<file path="src/rtl/ps2_pkg.sv">
// Shared types and constants for the PS/2 receive path: FSM states, FIFO entry and the parity helper.
package ps2_pkg;

  localparam logic [7:0] PS2_BREAK_CODE = 8'hF0;
  localparam int         PS2_DATA_BITS  = 8;

  typedef enum logic [1:0] {
    ST_IDLE,
    ST_DATA,
    ST_PARITY,
    ST_STOP
  } ps2_state_e;

  typedef struct packed {
    logic       brk;
    logic [7:0] code;
  } ps2_entry_t;

  // True when data plus parity bit carry an odd number of ones.
  function automatic logic ps2_odd_ok(input logic [7:0] data, input logic par);
    return ^{data, par};
  endfunction

endpackage

</file>
<file path="src/rtl/ps2_sync_edge.sv">
// Synchronizes the PS/2 clock and data lines into i_clk and flags falling edges of the PS/2 clock.
module ps2_sync_edge #(
  parameter int SYNC_STAGES = 2
) (
  input  logic clk_i,
  input  logic rst_i,
  input  logic ps2_clk_i,
  input  logic ps2_data_i,
  output logic fall_pulse_o,
  output logic data_sync_o
);

  logic [SYNC_STAGES-1:0] clk_sync_q;
  logic [SYNC_STAGES-1:0] data_sync_q;
  logic                   clk_prev_q;

  // Lines idle high, so reset fills the chains with ones to avoid a false edge.
  always_ff @(posedge clk_i or posedge rst_i) begin
    if (rst_i) begin
      clk_sync_q  <= '1;
      data_sync_q <= '1;
      clk_prev_q  <= 1'b1;
    end else begin
      clk_sync_q  <= {clk_sync_q[SYNC_STAGES-2:0], ps2_clk_i};
      data_sync_q <= {data_sync_q[SYNC_STAGES-2:0], ps2_data_i};
      clk_prev_q  <= clk_sync_q[SYNC_STAGES-1];
    end
  end

  assign fall_pulse_o = clk_prev_q & ~clk_sync_q[SYNC_STAGES-1];
  assign data_sync_o  = data_sync_q[SYNC_STAGES-1];

endmodule

</file>
<file path="src/rtl/ps2_rx_decoder.sv">
// PS/2 keyboard receiver: frame FSM with watchdog, F0 break-prefix tracking and a small scancode FIFO.
// Define PS2_RX_PARITY_CHECK_EN to reject frames whose parity bit does not give odd parity.
module ps2_rx_decoder
  import ps2_pkg::*;
#(
  parameter int          SYNC_STAGES = 2,
  parameter logic [31:0] TIMEOUT     = 32'd100000,
  parameter int          FIFO_DEPTH  = 4
) (
  input  logic       i_clk,
  input  logic       i_rst,
  input  logic       i_ps2_clk,
  input  logic       i_ps2_data,
  output logic [7:0] o_code,
  output logic       o_break,
  output logic       o_valid,
  input  logic       i_ready,
  output logic       o_frame_err,
  output logic       o_overflow
);

  localparam int AW = $clog2(FIFO_DEPTH);

  logic fall_pulse;
  logic data_sync;

  ps2_sync_edge #(
    .SYNC_STAGES (SYNC_STAGES)
  ) u_sync (
    .clk_i        (i_clk),
    .rst_i        (i_rst),
    .ps2_clk_i    (i_ps2_clk),
    .ps2_data_i   (i_ps2_data),
    .fall_pulse_o (fall_pulse),
    .data_sync_o  (data_sync)
  );

  ps2_state_e  state_q;
  logic [7:0]  shift_q;
  logic [2:0]  bit_cnt_q;
  logic        parity_ok_q;
  logic        break_pend_q;
  logic [31:0] wdog_q;
  logic        frame_err_q;
  logic        overflow_q;

  logic        frame_ok;
  logic        frame_bad;
  logic        timeout;
  logic        push_en;
  ps2_entry_t  push_entry;

  ps2_entry_t  mem_q [FIFO_DEPTH];
  logic [AW:0] wptr_q, wptr_d;
  logic [AW:0] rptr_q, rptr_d;
  logic        full;
  logic        empty;
  logic        pop;
  logic        push_acc;
  logic        drop;
  ps2_entry_t  head;

  always_comb begin
    frame_ok  = 1'b0;
    frame_bad = 1'b0;
    timeout   = 1'b0;
    if (state_q != ST_IDLE && !fall_pulse && wdog_q >= TIMEOUT - 32'd1) begin
      timeout = 1'b1;
    end
    if (state_q == ST_STOP && fall_pulse) begin
      if (data_sync && parity_ok_q) frame_ok  = 1'b1;
      else                          frame_bad = 1'b1;
    end
  end

  assign push_en    = frame_ok && (shift_q != PS2_BREAK_CODE);
  assign push_entry = '{brk: break_pend_q, code: shift_q};

  // Frame FSM; the watchdog only runs while a frame is in flight.
  always_ff @(posedge i_clk or posedge i_rst) begin
    if (i_rst) begin
      state_q      <= ST_IDLE;
      bit_cnt_q    <= '0;
      parity_ok_q  <= 1'b0;
      break_pend_q <= 1'b0;
      wdog_q       <= '0;
      frame_err_q  <= 1'b0;
    end else begin
      frame_err_q <= frame_bad | timeout;
      if (state_q == ST_IDLE || fall_pulse || timeout) wdog_q <= '0;
      else                                             wdog_q <= wdog_q + 32'd1;

      if (timeout) begin
        state_q      <= ST_IDLE;
        break_pend_q <= 1'b0;
      end else if (fall_pulse) begin
        case (state_q)
          ST_IDLE: begin
            if (!data_sync) begin
              state_q   <= ST_DATA;
              bit_cnt_q <= '0;
            end
          end
          ST_DATA: begin
            bit_cnt_q <= bit_cnt_q + 3'd1;
            if (bit_cnt_q == 3'(PS2_DATA_BITS - 1)) state_q <= ST_PARITY;
          end
          ST_PARITY: begin
`ifdef PS2_RX_PARITY_CHECK_EN
            parity_ok_q <= ps2_odd_ok(shift_q, data_sync);
`else
            parity_ok_q <= 1'b1;
`endif
            state_q <= ST_STOP;
          end
          ST_STOP: begin
            state_q <= ST_IDLE;
            if (frame_ok) break_pend_q <= (shift_q == PS2_BREAK_CODE);
          end
          default: state_q <= ST_IDLE;
        endcase
      end
    end
  end

  always_ff @(posedge i_clk) begin
    if (fall_pulse && state_q == ST_DATA) shift_q <= {data_sync, shift_q[7:1]};
  end

  assign empty    = (wptr_q == rptr_q);
  assign full     = (wptr_q[AW] != rptr_q[AW]) && (wptr_q[AW-1:0] == rptr_q[AW-1:0]);
  assign pop      = o_valid && i_ready;
  // A pop in the same cycle frees the slot, so a push into a full FIFO still lands.
  assign push_acc = push_en && (!full || pop);
  assign drop     = push_en && full && !pop;

  always_comb begin
    wptr_d = wptr_q;
    rptr_d = rptr_q;
    if (push_acc) wptr_d = wptr_q + 1'b1;
    if (pop)      rptr_d = rptr_q + 1'b1;
  end

  always_ff @(posedge i_clk or posedge i_rst) begin
    if (i_rst) begin
      wptr_q     <= '0;
      rptr_q     <= '0;
      overflow_q <= 1'b0;
    end else begin
      wptr_q     <= wptr_d;
      rptr_q     <= rptr_d;
      overflow_q <= drop;
    end
  end

  always_ff @(posedge i_clk) begin
    if (push_acc) mem_q[wptr_q[AW-1:0]] <= push_entry;
  end

  assign head        = mem_q[rptr_q[AW-1:0]];
  assign o_valid     = !empty;
  assign o_code      = o_valid ? head.code : 8'h00;
  assign o_break     = o_valid ? head.brk : 1'b0;
  assign o_frame_err = frame_err_q;
  assign o_overflow  = overflow_q;

endmodule

</file>
<file path="config.mk">
export PLATFORM = ihp-sg13g2
export DESIGN_NAME = ps2_rx_decoder
export DESIGN_NICKNAME = d
export VERILOG_FILES = /design/src/rtl/ps2_pkg.sv /design/src/rtl/ps2_sync_edge.sv /design/src/rtl/ps2_rx_decoder.sv
export SDC_FILE = /design/constraint.sdc
export NUM_CORES = 1
export LEC_CHECK = 0
export BUFFER_PORTS_ARGS = -buffer_cell sg13g2_buf_2
export CORE_UTILIZATION = 30
export CTS_CLUSTER_SIZE = 4
export DETAILED_ROUTE_END_ITERATION = 7
export GPL_TIMING_DRIVEN = 0
export SYNTH_ARGS = -nofsm -noshare
export SYNTH_HDL_FRONTEND = slang
export SYNTH_HIERARCHICAL = 1
export SYNTH_SLANG_ARGS = --single-unit
</file>
<file path="constraint.sdc">
create_clock -name i_clk -period 1.73 [get_ports i_clk]
set_input_delay 0.2595 -clock i_clk [delete_from_list [all_inputs] [get_ports i_clk]]
set_output_delay 0.2595 -clock i_clk [all_outputs]
set_load 0.02 [all_outputs]
</file>
<file path="ihp-sg13g2_excerpts/config.mk">
# Excerpt of ihp-sg13g2/config.mk
# A value set with ?= is a default, which the design's own settings replace.
export DONT_USE_CELLS += \
sg13g2_lgcp_1 \
sg13g2_sighold \
sg13g2_slgcp_1 \
sg13g2_dfrbp_2
export MIN_ROUTING_LAYER    ?= Metal2
export MAX_ROUTING_LAYER    ?= Metal5
</file>
<file path="ihp-sg13g2_excerpts/tech.lef">
# Excerpt of ihp-sg13g2/lef/sg13g2_tech.lef
LAYER Metal2
  TYPE ROUTING ;
  DIRECTION VERTICAL ;
  PITCH 0.48 ;
  WIDTH 0.20 ;
END Metal2
LAYER Metal3
  TYPE ROUTING ;
  DIRECTION HORIZONTAL ;
  PITCH 0.42 ;
  WIDTH 0.20 ;
END Metal3
LAYER Metal4
  TYPE ROUTING ;
  DIRECTION VERTICAL ;
  PITCH 0.48 ;
  WIDTH 0.20 ;
END Metal4
LAYER Metal5
  TYPE ROUTING ;
  DIRECTION HORIZONTAL ;
  PITCH 0.42 ;
  WIDTH 0.20 ;
END Metal5
# Excerpt of ihp-sg13g2/lef/sg13g2_stdcell.lef
SITE CoreSite
  CLASS CORE ;
  SIZE 0.48 BY 3.78 ;
END CoreSite
</file>
<file path="ihp-sg13g2_excerpts/setRC.tcl">
# Excerpt of ihp-sg13g2/setRC.tcl
# Resistance in kohm and capacitance in pF, per um of wire. Final timing uses extracted values instead.
set_layer_rc -layer Metal2 -resistance 2.53519E-03 -capacitance 1.69121E-04
set_layer_rc -layer Metal3 -resistance 1.54329E-03 -capacitance 1.82832E-04
set_layer_rc -layer Metal4 -resistance 6.31424E-04 -capacitance 1.66454E-04
set_layer_rc -layer Metal5 -resistance 6.84051E-04 -capacitance 8.57431E-05
set_wire_rc -signal -resistance 2.07259E-03 -capacitance 1.73072E-04
set_wire_rc -clock -resistance 2.48603E-03 -capacitance 1.44812E-04
</file>
<file path="ihp-sg13g2_excerpts/cells.lib">
/* Parts of the Liberty data used for synthesis and timing (excerpt, values as in the source).
   Cells: for some kinds of gate, the type with the most total area after synthesis of run 1. Some
   cells of the worst setup path after synthesis of run 1 are included. Delay tables are given for
   some arcs of that path. Of an arc's conditions, only those that set its delay on the path are
   kept. The other tables are samples, cut to their first index points. Everything else is left out.
   */
/* ihp-sg13g2/lib/sg13g2_stdcell_typ_1p20V_25C.lib */
library (sg13g2_stdcell_typ_1p20V_25C) {
  delay_model : table_lookup;
  capacitive_load_unit (1,pf);
  leakage_power_unit : "1pW";
  time_unit : "1ns";
  voltage_unit : "1V";
  nom_temperature : 25;
  nom_voltage : 1.2;
  operating_conditions (sg13g2_stdcell_typ_1p20V_25C) {
    process : 1;
    temperature : 25;
    voltage : 1.2;
  }
  lu_table_template (TIMING_DELAY_7x7ds1) {
    variable_1 : input_net_transition;
    variable_2 : total_output_net_capacitance;
  }
  power_lut_template (passive_POWER_7x1ds1) {
    variable_1 : input_transition_time;
  }
  cell (sg13g2_dfrbpq_1) {
    area : 48.9888;
    cell_leakage_power : 510.516;
    pin (Q) {
      direction : "output";
      function : "IQ";
      max_capacitance : 0.3;
    }
    pin (CLK) {
      direction : "input";
      capacitance : 0.00276968;
      internal_power () {
        rise_power (passive_POWER_7x1ds1) {
          index_1 ("0.0186, 0.0966, 0.174");
          values ( \
            "0.0110468, 0.0106605, 0.0106869" \
          );
        }
      }
    }
    pin (D) {
      direction : "input";
      capacitance : 0.00141962;
    }
    pin (RESET_B) {
      direction : "input";
      capacitance : 0.00508666;
    }
    ff (IQ,IQN) {
      clear : "RESET_B'";
      clocked_on : "CLK";
      next_state : "D";
    }
  }
  cell (sg13g2_mux2_1) {
    area : 18.144;
    cell_leakage_power : 246.339;
    pin (X) {
      direction : "output";
      function : "(!S*A0)+(S*A1)";
      max_capacitance : 0.3;
      timing () {
        related_pin : "S";
        timing_sense : negative_unate;
        timing_type : combinational;
        when : "(A0 * !A1)";
        cell_fall (TIMING_DELAY_7x7ds1) {
          index_1 ("0.0186, 0.0966, 0.174, 0.3294, 0.6408, 1.263, 2.5074");
          index_2 ("0.001, 0.0234, 0.039, 0.0648, 0.108, 0.18, 0.3");
          values ( \
            "0.138607, 0.204684, 0.240811, 0.299048, 0.395457, 0.555442, 0.821987", \
            "0.171992, 0.237997, 0.274246, 0.332492, 0.428918, 0.58914, 0.855724", \
            "0.193266, 0.259153, 0.295551, 0.353757, 0.450214, 0.610351, 0.876965", \
            "0.223782, 0.289763, 0.326061, 0.384371, 0.480781, 0.640974, 0.90745", \
            "0.268417, 0.334422, 0.370815, 0.429111, 0.525507, 0.685743, 0.952196", \
            "0.330238, 0.396961, 0.433315, 0.491585, 0.588106, 0.748273, 1.01484", \
            "0.412935, 0.481315, 0.517845, 0.576458, 0.672935, 0.833431, 1.0999" \
          );
        }
      }
    }
    pin (A0) {
      direction : "input";
      capacitance : 0.00278055;
    }
    pin (A1) {
      direction : "input";
      capacitance : 0.00288461;
    }
    pin (S) {
      direction : "input";
      capacitance : 0.00505031;
    }
  }
  cell (sg13g2_nand2_1) {
    area : 7.2576;
    pin (Y) {
      direction : "output";
      function : "!(A*B)";
      max_capacitance : 0.3;
      timing () {
        related_pin : "B";
        timing_sense : negative_unate;
        timing_type : combinational;
        cell_fall (TIMING_DELAY_7x7ds1) {
          index_1 ("0.0186, 0.0966, 0.174, 0.3294, 0.6408, 1.263, 2.5074");
          index_2 ("0.001, 0.0234, 0.039, 0.0648, 0.108, 0.18, 0.3");
          values ( \
            "0.0350609, 0.128175, 0.191859, 0.297118, 0.473446, 0.766725, 1.25585", \
            "0.0596944, 0.16506, 0.229528, 0.335047, 0.5114, 0.805367, 1.2942", \
            "0.0739712, 0.196359, 0.264002, 0.370969, 0.547623, 0.84148, 1.33094", \
            "0.0923331, 0.247586, 0.323694, 0.43819, 0.618674, 0.913244, 1.40263", \
            "0.116725, 0.327295, 0.421046, 0.55329, 0.750662, 1.05624, 1.54838", \
            "0.151386, 0.445147, 0.56843, 0.735453, 0.970356, 1.31214, 1.83084", \
            "0.202186, 0.606791, 0.781096, 1.00635, 1.30755, 1.72415, 2.31785" \
          );
        }
      }
    }
    pin (A) {
      direction : "input";
      capacitance : 0.00288593;
    }
    pin (B) {
      direction : "input";
      capacitance : 0.00297812;
    }
  }
  cell (sg13g2_nor3_1) {
    area : 9.072;
    cell_leakage_power : 95.0841;
    pin (Y) {
      direction : "output";
      function : "!(A+B+C)";
      max_capacitance : 0.3;
    }
    pin (A) {
      direction : "input";
      capacitance : 0.00301098;
    }
    pin (B) {
      direction : "input";
      capacitance : 0.00302226;
    }
    pin (C) {
      direction : "input";
      capacitance : 0.00289876;
    }
  }
  cell (sg13g2_nor4_2) {
    area : 21.7728;
    pin (Y) {
      direction : "output";
      function : "!(A+B+C+D)";
      max_capacitance : 0.6;
      timing () {
        related_pin : "C";
        timing_sense : negative_unate;
        timing_type : combinational;
        cell_rise (TIMING_DELAY_7x7ds1) {
          index_1 ("0.0186, 0.0966, 0.174, 0.3294, 0.6408, 1.263, 2.5074");
          index_2 ("0.001, 0.0468, 0.078, 0.1296, 0.216, 0.36, 0.6");
          values ( \
            "0.0914896, 0.366506, 0.550948, 0.855455, 1.36546, 2.2153, 3.6316", \
            "0.115165, 0.392629, 0.577629, 0.883228, 1.39341, 2.24354, 3.6603", \
            "0.13108, 0.416917, 0.602156, 0.908036, 1.41844, 2.26848, 3.6865", \
            "0.153907, 0.466131, 0.653109, 0.959166, 1.47017, 2.32141, 3.73868", \
            "0.184139, 0.555214, 0.753106, 1.06475, 1.57717, 2.42881, 3.84633", \
            "0.230443, 0.693614, 0.92144, 1.25852, 1.78741, 2.64101, 4.05772", \
            "0.308915, 0.898428, 1.17894, 1.57503, 2.16212, 3.05847, 4.48963" \
          );
        }
      }
    }
    pin (A) {
      direction : "input";
      capacitance : 0.00575888;
    }
    pin (B) {
      direction : "input";
      capacitance : 0.00571716;
    }
    pin (C) {
      direction : "input";
      capacitance : 0.00567206;
    }
    pin (D) {
      direction : "input";
      capacitance : 0.00553397;
    }
  }
  cell (sg13g2_xnor2_1) {
    area : 14.5152;
    cell_leakage_power : 194.767;
    pin (Y) {
      direction : "output";
      function : "!(A^B)";
      max_capacitance : 0.3;
    }
    pin (A) {
      direction : "input";
      capacitance : 0.00562179;
    }
    pin (B) {
      direction : "input";
      capacitance : 0.00508831;
    }
  }
}
</file>
* Use of the excerpt's cells after synthesis of run 1 *
instances and area
  cell                           count  area (µm²)
  dfrbpq_1                       81     3,968.1
  mux2_1                         45     816.5
  xnor2_1                        15     217.7
  nor3_1                         23     208.7
  nand2_1                        10     72.6
  nor4_2                         3      65.3
  types not in the excerpt (26)  121    1,465.9
  total                          298    6,814.8

* Cell delays on the worst setup path before layout of run 1 *
No wires, ideal clock.

start of the path
  path type = reg-to-reg
  launch clock arrival = 0.0000 ns

arc by arc
  cell      arc     edge in and out  slew at the input (ns)  load capacitance (pF)  arc delay (ns)  arrival at the output (ns)
  dfrbpq_1  CLK->Q  rise->rise       0.0000                  0.0041                 0.1565          0.1565
  nor2b_2   B_N->Y  rise->rise       0.0292                  0.0140                 0.1221          0.2785
  nand2_1   B->Y    rise->fall       0.0760                  0.0134                 0.1098          0.3884
  or2_1     A->X    fall->fall       0.0961                  0.0022                 0.1255          0.5138
  buf_1     A->X    fall->fall       0.0268                  0.0249                 0.1149          0.6287
  nor4_2    C->Y    fall->rise       0.0844                  0.0039                 0.1288          0.7575
  buf_4     A->X    rise->rise       0.1000                  0.0459                 0.1511          0.9086
  mux2_1    S->X    rise->fall       0.0639                  0.0014                 0.1593          1.0679

at the end point
  arrival time = 1.0679 ns
  data required time = 1.6079 ns
  setup slack = 0.5400 ns

==> results.txt, run 1 <==
----------------------------------------------------
[Outcome]
  Run status ... complete, but fails checks
  Violated checks ... fanout limit

[Placement]
  Routability cong. ... 0.454
  Number of port buffers ... 16
  Estimated wirelength of the detail-placed design ... around 7600 um
  Placed cells ... 374

[Detailed routing]
  Length of the first detailed-routing pass in iterations ... 4
  Remaining number of nets flagged by the antenna check after routing ... 0
  Routed wire length per instance ... around 26 um
  Remaining DRCs ... 0
  Total number of vias ... 2486
  Total wirelength of the detailed-routed design ... 10600 um
  Number of DRC violations after detailed-routing iteration 0 ... 196
  DR vias/cell ... 6.02

[Worst setup path]
  Startpoint kind of the worst setup timing path ... register
  Critical setup path kind ... reg -> out
  Highest fanout seen on the critical path ... 8
  Data required time at the worst endpoint ... roughly 1.5 ns
  Setup crit end kind ... primary output
  Setup slack, reg-to-reg ... about 0.15 ns
  Arrival time at the worst endpoint ... about 1.3 ns

[Global routing]
  Global-route wire length before repair ... 16900 um
  Pin count of the biggest net entering global routing ... 17
  Overall routing resource usage ... approximately 4.4%
  Overflow left after global routing ... 0
  Via count of the first global-routing pass ... 2633
  Number of antenna violations at the first check in global routing ... 0

[Synth]
  Main flop type after synthesis ... dfrbpq_1
  Synth area leader ... dfrbpq_1
  Library cells used by synthesis ... 32
  Most common cell in the synthesized netlist ... dfrbpq_1
  Sequential area share after synthesis ... slightly below 60%
  FF+latch count, synth ... just over 80
  Average cell area after synthesis ... around 23 um2
  Most numerous cell types in the synthesized netlist ... dfrbpq_1 (81), mux2_1 (45), nor3_1 (23)
  Synth warn ... 4
  Top area cells in the synthesized netlist ... dfrbpq_1 (58%), mux2_1 (12%), mux4_1 (5.0%)
  Synth Instances ... between 200 and 300
  Cell Area, Synth ... 6810 um2
  Portion of synthesized cell area occupied by the leading cell type ... slightly below 60%

[Pwr]
  Clock power share ... 33.2%
  IR drop worst, VDD ... 9.51 mV
  Combinational cell fraction of total power ... between 15 and 20%
  Static leakage ... between 900 and 1000 nW
  Flop pwr share ... about 50%
  Sw Share ... 20.2%
  P_int ... ~0.0048 W
  Net switching power ... around 0.0012 W
  Power per cell area ... ~730 nW/um2

[Timing]
  RSZ-0062 raised after global routing ... false
  Clock Skew ... 0.00969 ns
  Shortest clock period the worst path allows after layout ... 1.59 ns
  Worst max-slew margin expressed relative to the limit ... 86.6%
  Count of endpoints failing setup in the final report ... 0
  Transition at the pin with the smallest max-transition slack ... about 0.33 ns
  Max-fanout violation count ... 1
  Final slew viol count ... 0
  Fmax achieved ... about 630 MHz
  Final worst-path cycle share ... about 90%
  Total Neg Setup Slack ... 0 ns
  Final hold violation count ... 0

[Clock tree]
  Clock slew at the register clock pins of the worst setup and hold paths ... about 0.030 ns
  Root buffer cell ... buf_8
  H-tree level count ... 4
  TritonCTS clock tree ... built
  Post-CTS Hold Fix Bufs ... 0
  Number of sinks handled by clock tree synthesis ... 81
  Deepest clock path buffer count ... 2
  Number of buffers added by the clock tree synthesis step ... 17
  Worst skew pair latency ... approximately 0.30 ns

[Die]
  Io pins ... 17
  N_taps ... 0
  Floorplan core area ... roughly 22000 um2
  Cell row count ... 39
  Starting density of the core ... 30.8%
  Total die area ... 34500 um2
  Die width ... around 190 um
  Y dimension of the die ... ~190 um

[Layout]
  Area taken by flip-flops and latches ... 3970 um2
  Non-filler instance count after layout ... between 400 and 500
  Area of the multi-input gates ... 2580 um2
  Share of final-layout standard cells stronger than drive strength 1 ... 13.1%
  Synth-to-layout area growth ... 21.7%
  Fillcell total ... between 1000 and 1500
  Antenna diode count ... 0
  Final net count ... roughly 410

[Min path]
  Kind of path behind the tightest hold check ... in -> reg

[Run]
  Count of maximum capacitance violations ... 0

----------------------------------------------------
[worst max-delay path, cell delays in order (launching register included)]
cell and delay (ns):
dfrbpq_1 0.17, buf_4 0.11, buf_2 0.13, buf_4 0.18
mux4_1 0.26, and2_1 0.09, buf_2 0.09
[sequential cells by signal, indices dropped and copies added, names as in the netlist]
name,count
bit_cnt_q,3
shift_q,8
state_q,2
o_overflow,1
mem_q,36
o_frame_err,1
u_sync/data_sync_q,2
u_sync/clk_sync_q,2
wdog_q,17
break_pend_q,1
wptr_q,3
u_sync/clk_prev_q,1
rptr_q,3
parity_ok_q,1
[power groups by stage]
stage	Sequential [W]	Combinational (W)	Clock, W
after global routing	0.00316	0.00102	0.00212
after floorplan	0.00308	0.000707	0
after global placement	0.00313	0.000838	0
after detailed placement	0.00315	0.000905	0
after CTS	0.00312	0.000918	0.00206
final	0.00312	0.000933	0.00202
[routing by layer]
metal   up-vias  track usage, %  routed length, um
Metal5        -               0                  9
Metal4        2               0                197
Metal3       38            6.68               4500
Metal2     1130            11.6               5890
Metal1     1316               -                  -
[layout make-up]
type                    count  share of cell area [%]
flip-flops and latches     81                    47.8
multi-input cells         185                    31.1
clock buffers              17                    9.04
repair buffers             40                    4.03
tie cells                  44                    3.85
plain buffers              17                    2.23
clock inverters            15                   0.984
inverters                  14                   0.919
[cell usage in the layout (no fill, tap or decap), drive strengths merged]
cell,n
nor4,9
nand4,8
or4,2
mux4,9
buf,74
a22oi,3
nand3b,1
inv,29
a221oi,2
mux2,45
dfrbpq,81
nand3,11
nor2,4
nor3,23
a21o,3
tiehi,44
nor2b,2
or2,2
and2,14
xor2,9
and4,3
nand2,11
nand2b,2
xnor2,15
a21oi,2
o21ai,5
[what timing repair did]
action | in CTS | in global routing
pin swaps | 0 | 1
setup buffers | 0 | 7
setup endpoints to repair | 8 | 24
gates resized for setup | 2 | 4
[logic make-up after synthesis]
| kind of cell | share of synthesized area (%) |
|---|---|
| compound gates | 2.39 |
| buf+inv | 3.81 |
| other cells | 0.106 |
| flops | 58.2 |
| simple gates | 13.3 |
| xor+xnor | 5.11 |
| mux | 17.0 |
[metrics by stage]
| step | total power [W] | hold slack, ns | area [um2] | worst slack, ns | utilization (%) |
|---|---|---|---|---|---|
| finish | 0.00608 | 0.0765 | 8290 | 0.137 | 37.4 |
| global route | 0.00630 | 0.0591 | 8290 | 0.0172 | 37.4 |
| CTS | 0.00610 | 0.0553 | 8230 | 0.0297 | 37.2 |
| detailed placement | 0.00405 | 0.185 | 7400 | 0.0871 | 33.4 |
| global placement | 0.00397 | 0.185 | 7270 | 0.399 | 32.8 |
| floorplan | 0.00379 | 0.184 | 7130 | 0.540 | - |
[path summary, 6_finish.rpt]
kind,cells past startpoint,endpoint,start
hold reg to reg,0,u_sync/data_sync_q[1],u_sync/data_sync_q[0]
hold / removal,2,u_sync/clk_sync_q[0],i_ps2_clk
min in group asynchronous,2,u_sync/clk_prev_q,i_rst
setup reg to reg,8,mem_q[3][7],u_sync/clk_sync_q[1]
setup / recovery,6,o_code[7],rptr_q[0]
max in group asynchronous,5,wdog_q[2],i_rst
Note: power is estimated with default switching activity, not from simulation.
==> inputs of run 2 (changes only) <==
--- a/config.mk
+++ b/config.mk
@@ -7,6 +7,7 @@
 export LEC_CHECK = 0
 export BUFFER_PORTS_ARGS = -buffer_cell sg13g2_buf_2
 export CORE_UTILIZATION = 30
+export CTS_BUF_LIST = sg13g2_buf_4 sg13g2_buf_8
 export CTS_CLUSTER_SIZE = 4
 export DETAILED_ROUTE_END_ITERATION = 7
 export GPL_TIMING_DRIVEN = 0
==> run 2 against run 1 <==
  * The run still ends with fanout limit unresolved
  * Worst setup slack worse by 0.0037 ns
  * Flip-flop and latch count stayed put
  * Global-route usage is 0.057 points lower
  * Combinational power is 2.9% lower
  * Via count is 1.1% lower
==> results.txt, run 2 (synthesis results as in run 1) <==
----------------------------------------------------
[Global routing]
  Global-route wire length before repair ... 16700 um (-1.3%)
  Via count of the first global-routing pass ... 2630 (-0.11%)
  Pin count of the biggest net entering global routing ... 17 (unchanged)
  Number of antenna violations at the first check in global routing ... 0 (unchanged)
  Overall routing resource usage ... 4.39% (-0.057 points)
  Overflow left after global routing ... 0 (unchanged)

[Clock tree]
  Worst skew pair latency ... 0.23 ns (-0.07 ns)
  H-tree level count ... 4 (unchanged)
  Root buffer cell ... buf_8
  TritonCTS clock tree ... built
  Number of buffers added by the clock tree synthesis step ... 17 (unchanged)
  Number of sinks handled by clock tree synthesis ... 81 (unchanged)
  Post-CTS Hold Fix Bufs ... 0 (unchanged)
  Deepest clock path buffer count ... 2 (unchanged)
  Clock slew at the register clock pins of the worst setup and hold paths ... 0.03 ns (about the same)

[Die]
  Die width ... 186 um (unchanged)
  Io pins ... 17 (unchanged)
  N_taps ... 0 (unchanged)
  Floorplan core area ... 22100 um2 (unchanged)
  Starting density of the core ... 30.8% (unchanged)
  Cell row count ... 39 (unchanged)
  Y dimension of the die ... 186 um (unchanged)
  Total die area ... 34500 um2 (unchanged)

[Timing]
  Shortest clock period the worst path allows after layout ... 1.60 ns (+0.00374 ns)
  Final hold violation count ... 0 (unchanged)
  Clock Skew ... 0.00501 ns (-0.00468 ns)
  Transition at the pin with the smallest max-transition slack ... 0.327 ns (-0.00732 ns)
  Count of endpoints failing setup in the final report ... 0 (unchanged)
  Worst-case setup margin in the final layout ... 0.133 ns (-0.00374 ns)
  Total Neg Setup Slack ... 0 ns (unchanged)
  Hold slack final ... 0.135 ns (+0.0586 ns)
  Final worst-path cycle share ... 92.3% (+0.22 points)
  Final slew viol count ... 0 (unchanged)
  Worst max-slew margin expressed relative to the limit ... 86.9% (+0.29 points)
  Max-fanout violation count ... 1 (unchanged)
  Fmax achieved ... 626 MHz (-0.23%)

[Min path]
  Launch point of the worst hold path ... i_ps2_clk
  Kind of path behind the tightest hold check ... in -> reg
  Instance count along the most critical hold path ... 2 (unchanged)

[Outcome]
  Violated checks ... fanout limit
  Run status ... complete, but fails checks

[Layout]
  Final net count ... 402 (-0.74%)
  Flip-flop count of the largest register after layout ... 36 (unchanged)
  Post-route standard cell area excluding fillers ... 7920 um2 (-4.6%)
  Non-filler instance count after layout ... 410 (-0.73%)
  Most frequent cells in the layout ... dfrbpq_1 (81), mux2_1 (45), tiehi (44)
  Fillcell total ... 1383 (+2.1%)
  Most frequent standard cell in the layout excluding fill and tap cells ... dfrbpq_1
  Synth-to-layout area growth ... 16.2%
  Share of final-layout standard cells stronger than drive strength 1 ... 12.9% (-0.15 points)
  Antenna diode count ... 0 (unchanged)

[Run]
  Count of maximum capacitance violations ... 0 (unchanged)

[Pwr]
  Power per cell area ... 666 nW/um2 (-9.1%)
  IR drop worst, VDD ... 9.97 mV (+4.9%)
  Static leakage ... 928 nW (+1.4%)

[Worst setup path]
  Critical setup path kind ... reg -> reg
  Last element of the critical path ... mem_q[3][0]
  Most used cell along the critical path ... buf_1
  Reg-to-reg endpoint ... mem_q[3][0]
  Ordered cell list for the critical path ... nor2b_2 -> nand2_1 -> or2_1 -> buf_1 -> or4_1 -> buf_8 -> buf_1 -> mux2_1
  Setup slack, reg-to-reg ... 0.13 ns (-0.02 ns)
  FF-to-FF path depth ... 8 (unchanged)
  Arrival time at the worst endpoint ... 1.71 ns (+0.38 ns)
  Worst setup path startpoint ... u_sync/clk_sync_q[1]
  Startpoint of the most critical register-to-register path ... u_sync/clk_sync_q[1]
  Setup crit end kind ... register
  Highest fanout seen on the critical path ... 8 (unchanged)
  Delay of the slowest cell on the worst path ... 0.22 ns (-0.04 ns)
  Cell at the slowest stage of the critical path ... or4_1
  Startpoint kind of the worst setup timing path ... register
  Data required time at the worst endpoint ... 1.84 ns (+0.37 ns)

[Detailed routing]
  Total number of vias ... 2458 (-1.1%)
  Number of DRC violations after detailed-routing iteration 0 ... 179 (-8.7%)
  Length of the first detailed-routing pass in iterations ... 4 (unchanged)
  Remaining number of nets flagged by the antenna check after routing ... 0 (unchanged)
  DR vias/cell ... 6.00 (-0.40%)
  Routed wire length per instance ... 25.9 um (+0.78%)
  Total wirelength of the detailed-routed design ... 10600 um (about the same)
  Remaining DRCs ... 0 (unchanged)

[Placement]
  Pre-CTS setup slack ... 0.0871 ns (unchanged)
  Estimated wirelength of the detail-placed design ... 7640 um (unchanged)
  Placed cells ... 374 (unchanged)
  Area of placed instances ... 7400 um2 (unchanged)
  Routability cong. ... 0.454 (unchanged)
  Number of port buffers ... 16 (unchanged)

----------------------------------------------------
[run 2: changes by cell type in the layout (fill, tap and decap cells not counted), sizes merged]
cell / delta
buf: -3
[run 2: final cells by class]
class / instances / area, um2 / share of cell area [%]
sequential: 81 / 3970 / 50.1
multi-input combinational: 185 / 2580 / 32.6
clock buffer: 17 / 401 / 5.07
tie: 44 / 319 / 4.03
timing repair buffer: 37 / 307 / 3.87
buffer: 17 / 183 / 2.31
clock inverter: 15 / 81.6 / 1.03
inverter: 14 / 76.2 / 0.963
[run 2: worst min path at each step]
| stage | end |
|---|---|
| floorplan | u_sync/clk_sync_q[1] |
| global placement | u_sync/clk_sync_q[1] |
| detailed placement | u_sync/data_sync_q[1] |
| CTS | u_sync/clk_sync_q[0] |
| global route | u_sync/clk_sync_q[0] |
| finish | u_sync/clk_sync_q[0] |
[run 2: per-layer routing]
layer   wire length (um)  global-route usage (%)
Metal3              4540                    6.71
Metal5                 0                       0
Metal4               296                   0.130
Metal2              5770                    11.2
[run 2: critical path: cells and delay by family (launching register included)]
family                 cells  cell delay (ns)
flip-flops                 1             0.18
AND/OR/NAND/NOR            4             0.66
multiplexers               1             0.19
buffers and inverters      3             0.46
[run 2: repair_timing]
item / 4_1_cts / 5_1_grt
pin swaps: 0 / 1
gates resized for setup: 1 / 3
endpoints found under the hold margin: 0 / 0
endpoints found under the setup margin: 5 / 31
setup buffers: 0 / 4
[run 2: stage by stage]
| stage | util (%) | power (W) |
|---|---|---|
| after floorplan | - | 0.00379 |
| after global placement | 32.8 | 0.00397 |
| after detailed placement | 33.4 | 0.00405 |
| after CTS | 35.6 | 0.00529 |
| after global routing | 35.7 | 0.00548 |
| final | 35.7 | 0.00527 |
[run 2: report_power, final]
| part | switching, W | internal (W) | total [W] |
|---|---|---|---|
| clock network | 0.000500 | 0.000741 | 0.00124 |
| logic | 0.000403 | 0.000503 | 0.000906 |
| registers | 0.000206 | 0.00292 | 0.00312 |
==> inputs of run 3 (changes only) <==
--- a/config.mk
+++ b/config.mk
@@ -11,6 +11,7 @@
 export CTS_CLUSTER_SIZE = 4
 export DETAILED_ROUTE_END_ITERATION = 7
 export GPL_TIMING_DRIVEN = 0
+export RECOVER_POWER = 25
 export SYNTH_ARGS = -nofsm -noshare
 export SYNTH_HDL_FRONTEND = slang
 export SYNTH_HIERARCHICAL = 1
==> run 3 against run 2 <==
  * The run still ends with fanout limit unresolved
  * Core utilization barely moved
  * Sequential share of layout area barely moved
  * Critical path type unchanged
  * Worst setup slack improved by 0.0023 ns
  * Global-route usage did not move
  * Combinational power barely moved
  * Final cell count did not move
  * Critical endpoint unchanged
  * First-iteration DRC count rose by 0.56%
  * Clock skew barely moved
  * Final area barely moved
  * Non-clock buffer count did not move
  * Worst hold slack barely moved
==> results.txt, run 3 (synthesis results as in run 1) <==
----------------------------------------------------
[Global routing]
  Via count of the first global-routing pass ... 2630 (unchanged)
  Overall routing resource usage ... 4.39% (unchanged)
  Number of antenna violations at the first check in global routing ... 0 (unchanged)
  Pin count of the biggest net entering global routing ... 17 (unchanged)
  Global-route wire length before repair ... 16700 um (unchanged)
  Overflow left after global routing ... 0 (unchanged)

[Worst setup path]
  Ordered cell list for the critical path ... nor2b_2 -> nand2_1 -> or2_1 -> buf_1 -> or4_1 -> buf_8 -> buf_1 -> mux2_1
  Arrival time at the worst endpoint ... 1.70 ns (about the same)
  Startpoint kind of the worst setup timing path ... register
  Most used cell along the critical path ... buf_1
  Delay of the slowest cell on the worst path ... 0.22 ns (about the same)
  Total buffers and inverters traversed by the critical path ... 3 (unchanged)
  Critical setup path kind ... reg -> reg
  Largest delay contributor family on the critical path ... simple AND/OR/NAND/NOR gates
  Cell at the slowest stage of the critical path ... or4_1
  Setup crit end kind ... register
  Highest fanout seen on the critical path ... 8 (unchanged)
  Data required time at the worst endpoint ... 1.84 ns (about the same)

[Timing]
  Transition at the pin with the smallest max-transition slack ... 0.327 ns (unchanged)
  Count of endpoints failing setup in the final report ... 0 (unchanged)
  Final slew viol count ... 0 (unchanged)
  Clock Skew ... 0.00500 ns (-0.0000175 ns)
  Worst-case setup margin in the final layout ... 0.136 ns (+0.00231 ns)
  Fmax achieved ... 627 MHz (+0.14%)
  Worst max-slew margin expressed relative to the limit ... 86.9% (unchanged)
  Shortest clock period the worst path allows after layout ... 1.59 ns (-0.00231 ns)
  Max-fanout violation count ... 1 (unchanged)
  Final worst-path cycle share ... 92.2% (-0.13 points)
  Final hold violation count ... 0 (unchanged)

[Min path]
  Kind of path behind the tightest hold check ... in -> reg

[Die]
  Floorplan core area ... 22100 um2 (unchanged)
  N_taps ... 0 (unchanged)
  Y dimension of the die ... 186 um (unchanged)
  Total die area ... 34500 um2 (unchanged)
  Die width ... 186 um (unchanged)
  Starting density of the core ... 30.8% (unchanged)
  Cell row count ... 39 (unchanged)
  Io pins ... 17 (unchanged)

[Detailed routing]
  Remaining DRCs ... 0 (unchanged)
  Number of DRC violations after detailed-routing iteration 0 ... 180 (+0.56%)
  Total number of vias ... 2459 (+0.041%)
  Routed wire length per instance ... 25.9 um (about the same)
  Length of the first detailed-routing pass in iterations ... 4 (unchanged)
  DR vias/cell ... 6.00 (about the same)
  Total wirelength of the detailed-routed design ... 10600 um (about the same)
  Remaining number of nets flagged by the antenna check after routing ... 0 (unchanged)

[Layout]
  Most frequent cells in the layout ... dfrbpq_1 (81), mux2_1 (45), tiehi (44)
  Area taken by flip-flops and latches ... 3970 um2 (unchanged)
  Flip-flop count of the largest register after layout ... 36 (unchanged)
  Area of the multi-input gates ... 2580 um2 (unchanged)
  Share of final-layout standard cells stronger than drive strength 1 ... 12.2% (-0.73 points)
  Synth-to-layout area growth ... 16.1% (about the same)
  Fillcell total ... 1383 (unchanged)
  Post-route standard cell area excluding fillers ... 7910 um2 (about the same)
  Antenna diode count ... 0 (unchanged)
  Final net count ... 402 (unchanged)
  Most frequent standard cell in the layout excluding fill and tap cells ... dfrbpq_1

[Pwr]
  Static leakage ... 929 nW (about the same)
  Power per cell area ... 667 nW/um2 (about the same)
  IR drop worst, VDD ... 9.99 mV (+0.11%)
  Overall power ... 0.00527 W (about the same)

[Clock tree]
  Post-CTS Hold Fix Bufs ... 0 (unchanged)
  TritonCTS clock tree ... built
  Clock slew at the register clock pins of the worst setup and hold paths ... 0.03 ns (about the same)
  H-tree level count ... 4 (unchanged)
  Root buffer cell ... buf_8
  Worst skew pair latency ... 0.23 ns (about the same)
  Number of sinks handled by clock tree synthesis ... 81 (unchanged)
  Deepest clock path buffer count ... 2 (unchanged)
  Number of buffers added by the clock tree synthesis step ... 17 (unchanged)

[Placement]
  Estimated wirelength of the detail-placed design ... 7640 um (unchanged)
  Pre-CTS setup slack ... 0.0871 ns (unchanged)
  Routability cong. ... 0.454 (unchanged)
  Area of placed instances ... 7400 um2 (unchanged)
  Number of port buffers ... 16 (unchanged)

[Run]
  Count of maximum capacitance violations ... 0 (unchanged)

[Outcome]
  Violated checks ... fanout limit
  Run status ... complete, but fails checks

----------------------------------------------------
-- run 3: worst reg2reg max path, stage by stage (launching register included) --
cell and delay, ns:
dfrbpq_1 0.18, nor2b_2 0.15, nand2_1 0.15, or2_1 0.14, buf_1 0.14, or4_1 0.22
buf_8 0.10, buf_1 0.22, mux2_1 0.19
-- run 3: path summary, 6_finish.rpt --
kind                                  startpoint  slack, ns  cells past startpoint                    end
max                         u_sync/clk_sync_q[1]       0.14                      8            mem_q[3][0]
min                                    i_ps2_clk       0.14                      2   u_sync/clk_sync_q[0]
max reg2reg                 u_sync/clk_sync_q[1]       0.14                      8            mem_q[3][0]
min reg2reg                u_sync/data_sync_q[0]       0.19                      0  u_sync/data_sync_q[1]
max in group asynchronous                  i_rst       0.77                      5              wdog_q[2]
min in group asynchronous                  i_rst       0.33                      2  u_sync/data_sync_q[1]
-- run 3: layout make-up --
type                    count  share of cell area, %
clock inverters            15                   1.03
multi-input cells         185                   32.6
inverters                  14                  0.963
clock buffers              17                   5.07
flip-flops and latches     81                   50.2
plain buffers              17                   2.32
tie cells                  44                   4.04
repair buffers             37                   3.81
-- run 3: timing repair --
action,CTS,global route
pin swaps,0,1
resized for setup,1,3
endpoints found under the setup margin,5,31
setup buffers,0,4
-- run 3: layer usage --
| layer | up-vias | wire length [um] | track usage, % |
|---|---|---|---|
| Metal3 | 43 | 4530 | 6.71 |
| Metal4 | 0 | 296 | 0.130 |
| Metal2 | 1108 | 5780 | 11.2 |
| Metal5 | - | 0 | 0 |
| Metal1 | 1308 | - | - |
-- run 3: stage by stage --
stage          setup TNS, ns  hold WS (ns)  utilization (%)  std cells
6_report                   0         0.135             35.7        410
5_1_grt              -0.0184         0.110             35.7        410
4_1_cts                    0         0.119             35.6        406
3_5_place_dp               0         0.185             33.4        374
3_3_place_gp               0         0.185             32.8        357
2_1_floorplan              0         0.184                -        341
-- run 3: report_power, final --
part	total [W]	internal (W)	switching, W
Combinational	0.000906	0.000503	0.000403
Clock	0.00124	0.000741	0.000500
Sequential	0.00313	0.00292	0.000207
